### src/rtl/mem_arbiter_pkg.sv
// Shared types and limits for the two-port system RAM arbiter.
package mem_arbiter_pkg;

   localparam int unsigned WORD_W             = 8;
   localparam int unsigned ARB_MAX_BURST_W    = 4;
   localparam int unsigned ARB_MAX_RD_LATENCY = 4;

   typedef logic [WORD_W-1:0] word_t;

   typedef enum logic [1:0] {
      ARB_IDLE,
      ARB_OWN0,
      ARB_OWN1
   } e_arb_state;

   typedef struct packed {
      logic valid;
      logic port;
   } arb_tag_t;

endpackage

### src/rtl/mem_arbiter_rd_pipe.sv
// Fixed-depth shift pipe tracking outstanding read owners; flushed by reset.
module mem_arbiter_rd_pipe
   import mem_arbiter_pkg::*;
#(
   parameter int unsigned DEPTH = 1
) (
   input  logic     clk,
   input  logic     rst,
   input  arb_tag_t push,
   output arb_tag_t tail
);

   arb_tag_t stage_q [DEPTH];

   always_ff @(posedge clk or negedge rst) begin
      if (!rst) begin
         for (int i = 0; i < DEPTH; i++) stage_q[i] <= '0;
      end else begin
         stage_q[0] <= push;
         for (int i = 1; i < DEPTH; i++) stage_q[i] <= stage_q[i-1];
      end
   end

   assign tail = stage_q[DEPTH-1];

endmodule

### src/rtl/mem_arbiter.sv
// Round-robin, burst-bounded arbiter sharing one RAM port between CPU (port 0) and loader (port 1).
// Optional MMIO output register enabled by MEM_ARBITER_MMIO_EN.
module mem_arbiter
   import mem_arbiter_pkg::*;
#(
   parameter int unsigned RD_LATENCY = 1,
   parameter int unsigned MAX_BURST  = 4,
   parameter word_t       MMIO_ADDR  = 8'hFF
) (
   input  logic  clk,
   input  logic  rst,
`ifdef MEM_ARBITER_MMIO_EN
   output word_t mmio_out,
`endif
   input  logic  req0,
   input  logic  we0,
   input  word_t addr0,
   input  word_t wdata0,
   output logic  gnt0,
   output logic  rvalid0,
   output word_t rdata0,
   input  logic  req1,
   input  logic  we1,
   input  word_t addr1,
   input  word_t wdata1,
   output logic  gnt1,
   output logic  rvalid1,
   output word_t rdata1,
   output logic  mem_wr_en,
   output word_t mem_addr,
   output word_t mem_wr_data,
   input  word_t mem_rd_data
);

   localparam int unsigned LAT = (RD_LATENCY < 1) ? 1 :
                                 (RD_LATENCY > ARB_MAX_RD_LATENCY) ? ARB_MAX_RD_LATENCY : RD_LATENCY;
   localparam logic [ARB_MAX_BURST_W-1:0] MAX_B     = ARB_MAX_BURST_W'(MAX_BURST);
   localparam logic [ARB_MAX_BURST_W-1:0] BURST_ONE = ARB_MAX_BURST_W'(1);

   e_arb_state                 state_q, state_d;
   logic [ARB_MAX_BURST_W-1:0] burst_q, burst_d;
   logic                       last_q, last_d;
   word_t                      addr_q, wdata_q, rdata0_q, rdata1_q;

   logic     sel_valid, sel_port, gnt_any, sel_we, mmio_hit_c;
   word_t    sel_addr, sel_wdata, rd_src;
   arb_tag_t push_tag, ret_tag;

   // Grant selection: single requester wins; ties rotate, bounded by the burst limit.
   always_comb begin
      sel_valid = 1'b0;
      sel_port  = 1'b0;
      if (req0 && req1) begin
         sel_valid = 1'b1;
         case (state_q)
            ARB_OWN0: sel_port = (burst_q < MAX_B) ? 1'b0 : 1'b1;
            ARB_OWN1: sel_port = (burst_q < MAX_B) ? 1'b1 : 1'b0;
            default:  sel_port = ~last_q;
         endcase
      end else if (req0) begin
         sel_valid = 1'b1;
      end else if (req1) begin
         sel_valid = 1'b1;
         sel_port  = 1'b1;
      end
   end

   assign gnt_any   = rst & sel_valid;
   assign gnt0      = gnt_any & ~sel_port;
   assign gnt1      = gnt_any & sel_port;
   assign sel_we    = sel_port ? we1    : we0;
   assign sel_addr  = sel_port ? addr1  : addr0;
   assign sel_wdata = sel_port ? wdata1 : wdata0;

`ifdef MEM_ARBITER_MMIO_EN
   assign mmio_hit_c = (sel_addr == MMIO_ADDR);
`else
   assign mmio_hit_c = 1'b0;
`endif

   assign mem_wr_en   = gnt_any & sel_we & ~mmio_hit_c;
   assign mem_addr    = gnt_any ? sel_addr  : addr_q;
   assign mem_wr_data = gnt_any ? sel_wdata : wdata_q;

   // Ownership and burst tracking for the next cycle.
   always_comb begin
      state_d = ARB_IDLE;
      burst_d = '0;
      last_d  = last_q;
      if (gnt_any) begin
         last_d  = sel_port;
         state_d = sel_port ? ARB_OWN1 : ARB_OWN0;
         if (state_q == state_d) burst_d = (burst_q == '1) ? burst_q : burst_q + BURST_ONE;
         else                    burst_d = BURST_ONE;
      end
   end

   assign push_tag = '{valid: gnt_any & ~sel_we, port: sel_port};

   mem_arbiter_rd_pipe #(.DEPTH(LAT)) u_rd_pipe (
      .clk  (clk),
      .rst  (rst),
      .push (push_tag),
      .tail (ret_tag)
   );

`ifdef MEM_ARBITER_MMIO_EN
   word_t       mmio_q;
   logic [LAT-1:0] mm_hit_q;
   word_t       mm_snap_q [LAT];

   // MMIO reads ride alongside the tag pipe with the register value captured at issue.
   always_ff @(posedge clk or negedge rst) begin
      if (!rst) begin
         mmio_q   <= '0;
         mm_hit_q <= '0;
         for (int i = 0; i < LAT; i++) mm_snap_q[i] <= '0;
      end else begin
         if (gnt_any && sel_we && mmio_hit_c) mmio_q <= sel_wdata;
         mm_hit_q[0]  <= gnt_any & ~sel_we & mmio_hit_c;
         mm_snap_q[0] <= mmio_q;
         for (int i = 1; i < LAT; i++) begin
            mm_hit_q[i]  <= mm_hit_q[i-1];
            mm_snap_q[i] <= mm_snap_q[i-1];
         end
      end
   end

   assign mmio_out = mmio_q;
   assign rd_src   = mm_hit_q[LAT-1] ? mm_snap_q[LAT-1] : mem_rd_data;
`else
   assign rd_src   = mem_rd_data;
`endif

   assign rvalid0 = ret_tag.valid & ~ret_tag.port;
   assign rvalid1 = ret_tag.valid & ret_tag.port;
   assign rdata0  = rvalid0 ? rd_src : rdata0_q;
   assign rdata1  = rvalid1 ? rd_src : rdata1_q;

   always_ff @(posedge clk or negedge rst) begin
      if (!rst) begin
         state_q  <= ARB_IDLE;
         burst_q  <= '0;
         last_q   <= 1'b1;
         addr_q   <= '0;
         wdata_q  <= '0;
         rdata0_q <= '0;
         rdata1_q <= '0;
      end else begin
         state_q <= state_d;
         burst_q <= burst_d;
         last_q  <= last_d;
         if (gnt_any) begin
            addr_q  <= sel_addr;
            wdata_q <= sel_wdata;
         end
         if (rvalid0) rdata0_q <= rd_src;
         if (rvalid1) rdata1_q <= rd_src;
      end
   end

endmodule

### config.mk
export PLATFORM = asap7
export DESIGN_NAME = mem_arbiter
export DESIGN_NICKNAME = d
export VERILOG_FILES = /design/src/rtl/mem_arbiter_pkg.sv /design/src/rtl/mem_arbiter_rd_pipe.sv /design/src/rtl/mem_arbiter.sv
export SDC_FILE = /design/constraint.sdc
export NUM_CORES = 1
export LEC_CHECK = 0
export BUFFER_PORTS_ARGS = -buffer_cell BUFx2_ASAP7_75t_R
export CAP_MARGIN = 20
export CORE_ASPECT_RATIO = 0.9
export CORE_MARGIN = 1
export CORE_UTILIZATION = 51
export CORNER = BC
export CTS_CLUSTER_SIZE = 40
export DETAILED_ROUTE_END_ITERATION = 8
export PLACE_DENSITY = 0.86
export SLEW_MARGIN = 40
export SYNTH_ARGS = -nofsm -noshare
export SYNTH_HDL_FRONTEND = slang
export SYNTH_SLANG_ARGS = --single-unit
### constraint.sdc
# times in ps, capacitances in fF
create_clock -name clk -period 240 [get_ports clk]
set_clock_uncertainty 5 [all_clocks]
set_input_delay 24 -clock clk [delete_from_list [all_inputs] [get_ports clk]]
set_output_delay 24 -clock clk [all_outputs]
set_load 1 [all_outputs]
==> results.rst <==
.. list-table::
   :header-rows: 1

   * - Metric
     - Value
   * - Post-layout net count
     - 399
   * - Per-instance average area after synthesis
     - 0.159 sq um
   * - IO Pins
     - 83
   * - Total clock sinks
     - 41
   * - Maximum net fanout on the critical path
     - 9
   * - Synthesis-stage register bit count
     - 41
   * - Sequential element share of the synthesized area
     - 52.5%
   * - Wire length reported by the detailed router
     - 682 um
   * - Arrival time at the worst endpoint
     - 228 ps
   * - Via count of the first global-routing pass
     - 2382
   * - Count of unique library cells instantiated by Yosys
     - 28
   * - Initial Utilization
     - 52.7%
   * - WP data required
     - 211 ps
   * - Clock insertion delay at the later pin of the skew report
     - 40 ps
   * - RSZ-0062 raised after global routing
     - yes
   * - Number of max-cap violations
     - 0
   * - Storage element area
     - 15.5 sq um
   * - Delay of the slowest cell on the worst path
     - 57 ps
   * - Placement row count
     - 26
   * - Area of the core
     - 56.1 sq um
   * - Clock-pin slew of the registers on the worst-case setup and hold paths
     - 29 ps
   * - Area of the die
     - 92.5 sq um
   * - Failing checks
     - negative setup slack
   * - First-pass GRT wire length
     - 1060 um
   * - Post-synth design cell area
     - 29.6 sq um
   * - Routability-driven placement congestion ratio
     - 0.543
   * - DP HPWL
     - 475 um
   * - Die boundary width
     - 10.0 um
   * - Clock tree from TritonCTS
     - done
   * - Power density relative to cell area
     - 17700 mW/mm^2
   * - Post-layout utilization of the core
     - 77.3%
   * - Total number of H-tree levels
     - 2
   * - Antenna Violating Nets Remaining
     - 0
   * - Top cell by count, worst path
     - OA211x2_ASAP7_75t_R
   * - Status
     - finished, violations left
   * - Number of DRC markers after the initial detailed-route iteration
     - 77
   * - Final worst setup slack
     - -17.1 ps
   * - Number of I/O port buffers
     - 82
   * - Total GRT Usage
     - 8.87%
   * - Final worst path period share
     - 107%
   * - Fmax
     - 3890 MHz
   * - Leak pwr
     - 21.4 nW
   * - Slowest library cell on the worst path
     - DFFASRHQNx1_ASAP7_75t_R
   * - Total negative setup slack
     - -244 ps
   * - Count of warnings emitted by yosys
     - 1
   * - Vias after detailed routing
     - 2507
   * - Number of design rule violations left after detail routing
     - 0
   * - Max_slew headroom
     - 65.9%
   * - Sequence of cells on the critical path
     - OA211x2 > OAI21x1 > AO31x2 > OA211x2 > AO21x2 > BUFx3
   * - Average detailed-routed wire length per instance
     - 1.68 um
   * - Number of buffers and inverters on the critical path
     - 1
   * - Maximum buffer depth of the clock tree
     - 2
   * - Height of the chip
     - 9.23 um
   * - Root Driver
     - BUFx2_ASAP7_75t_R
   * - Via/cell ratio
     - 6.17
   * - Synthesized instance count
     - 186
   * - Slew of the pin with the lowest slew margin
     - 109 ps
   * - Post-layout minimum cycle time
     - 257 ps
   * - Final hold violations
     - 0
   * - Final hold slack
     - 2.54 ps
   * - Maximum number of pins on one net before global-route repair
     - 37
   * - Crit Path Class
     - flip-flop to output pin
   * - Layout area overhead
     - 46.6%
   * - Area taken by multi-input logic gates
     - 13.0 sq um
   * - Final Setup Violations
     - 16
   * - Share of cells above drive strength 1
     - 54.2%
   * - GR Overflow Total
     - 0
   * - Category of the worst setup path capture point
     - output pin
   * - CP Launch Type
     - flip-flop
   * - Overall power consumption
     - 0.766 mW
   * - Final-layout fill cell count
     - 257
   * - Number of diodes added for antenna fixing
     - 0
   * - First-pass iteration count of the detailed router
     - 4
   * - Kind of path behind the tightest hold check
     - input port to flip-flop
   * - Number of clock buffers inserted by TritonCTS
     - 5
   * - Cell family with most CP delay
     - compound AO/OA/AOI/OAI gates
   * - Worst supply voltage drop on vdd
     - 4.71 mV
   * - Max-slew violations
     - 0
==> sequential cells by signal, summed over array words and instances (netlist names) <==
| name | count |
|---|---|
| rdata1_q | 8 |
| addr_q | 8 |
| last_q | 1 |
| u_rd_pipe.tail | 2 |
| state_q | 2 |
| burst_q | 4 |
| rdata0_q | 8 |
| wdata_q | 8 |
==> per-layer routing <==
layer / global-route usage [%] / wire length (um) / vias to the layer above
M1: - / - / 943
M5: 3.35 / 30 / 0
M7: 0 / 0 / -
M2: 16.9 / 207 / 1317
M6: 0 / 0 / 0
M3: 17.7 / 332 / 211
M4: 5.70 / 110 / 36
==> what timing repair did <==
action | CTS | global route
setup endpoints to repair | 18 | 18
setup buffers | 5 | 6
hold buffers | 28 | 1
resized for setup | 16 | 9
cloned | 2 | 1
hold endpoints to repair | 38 | 1
pin swaps | 5 | 1
==> cell usage in the layout, fill, tap and decap left out, types with 9 or more instances in the layout <==
master and n:
OA211x2_ASAP7_75t_R 20, NAND2x1_ASAP7_75t_R 34, OA21x2_ASAP7_75t_R 16, BUFx2_ASAP7_75t_R 98
AO21x2_ASAP7_75t_R 9, BUFx3_ASAP7_75t_R 29, DFFASRHQNx1_ASAP7_75t_R 41, INVx1_ASAP7_75t_R 9
AO21x1_ASAP7_75t_R 13, TIEHIx1_ASAP7_75t_R 41
==> cell families after synthesis <==
logic type,after synthesis,share of synthesized area [%]
compound gates,68,25.6
simple gates,56,16.9
flops,41,52.5
buf+inv,20,4.78
other cells,1,0.148
==> path summary, 6_finish.rpt <==
kind,cells past startpoint,from,slack [ps],to
max,6,last_q,-17,mem_addr[2]
min,3,wdata1[3],3,wdata_q[3]
max reg2reg,7,last_q,47,u_rd_pipe.tail[1]
min reg2reg,2,rdata0_q[0],41,rdata0_q[0]
max in group asynchronous,3,rst,167,last_q
min in group asynchronous,3,rst,4,state_q[1]
==> layout make-up <==
class,count,area share [%]
repair buffers,126,22.8
flip-flops and latches,41,35.8
clock buffers,7,1.92
tie cells,41,4.14
multi-input cells,126,30.1
clock inverters,1,0.202
inverters,11,1.31
repair inverters,1,0.168
well taps,52,3.50
==> synthesized netlist by cell type (all sizes together) <==
cell type / n / area [sq um]
AND2: 3 / 0.262
AND3: 5 / 0.437
AND4: 1 / 0.102
AO21: 22 / 2.06
AO211: 1 / 0.233
AO31: 1 / 0.233
AOI21: 1 / 0.117
AOI211: 1 / 0.175
BUF: 9 / 0.904
DFFASRHQN: 41 / 15.5
INV: 11 / 0.510
NAND2: 34 / 2.97
NOR2: 6 / 0.525
OA21: 16 / 1.63
OA211: 20 / 2.33
OA31: 1 / 0.219
OAI21: 5 / 0.583
OR2: 1 / 0.0875
OR3: 4 / 0.394
OR4: 1 / 0.102
OR5: 1 / 0.117
TIEHI: 1 / 0.0437
==> worst reg2reg max path, delay by kind of cell (launching register included) <==
family                 cells  stage delay (ps)
flip-flops                 1               58
AND/OR/NAND/NOR            3               50
AO/OA/AOI/OAI              2               40
buffers and inverters      2               28
==> metrics by stage <==
step,instance area [sq um],instances,worst slack (ps)
after floorplan,31.3,226,37.7
after global placement,38.3,355,8.89
after detailed placement,38.3,355,5.49
after CTS,42.4,398,-17.0
after global routing,43.4,406,-24.3
final,43.4,406,-17.1
==> where the power goes <==
| group | switching (mW) | internal, mW | total (mW) |
|---|---|---|---|
| Clock | 0.0863 | 0.0875 | 0.174 |
| Sequential | 0.0253 | 0.284 | 0.309 |
| Combinational | 0.119 | 0.164 | 0.283 |
Note: power is estimated with default switching activity, not from simulation.
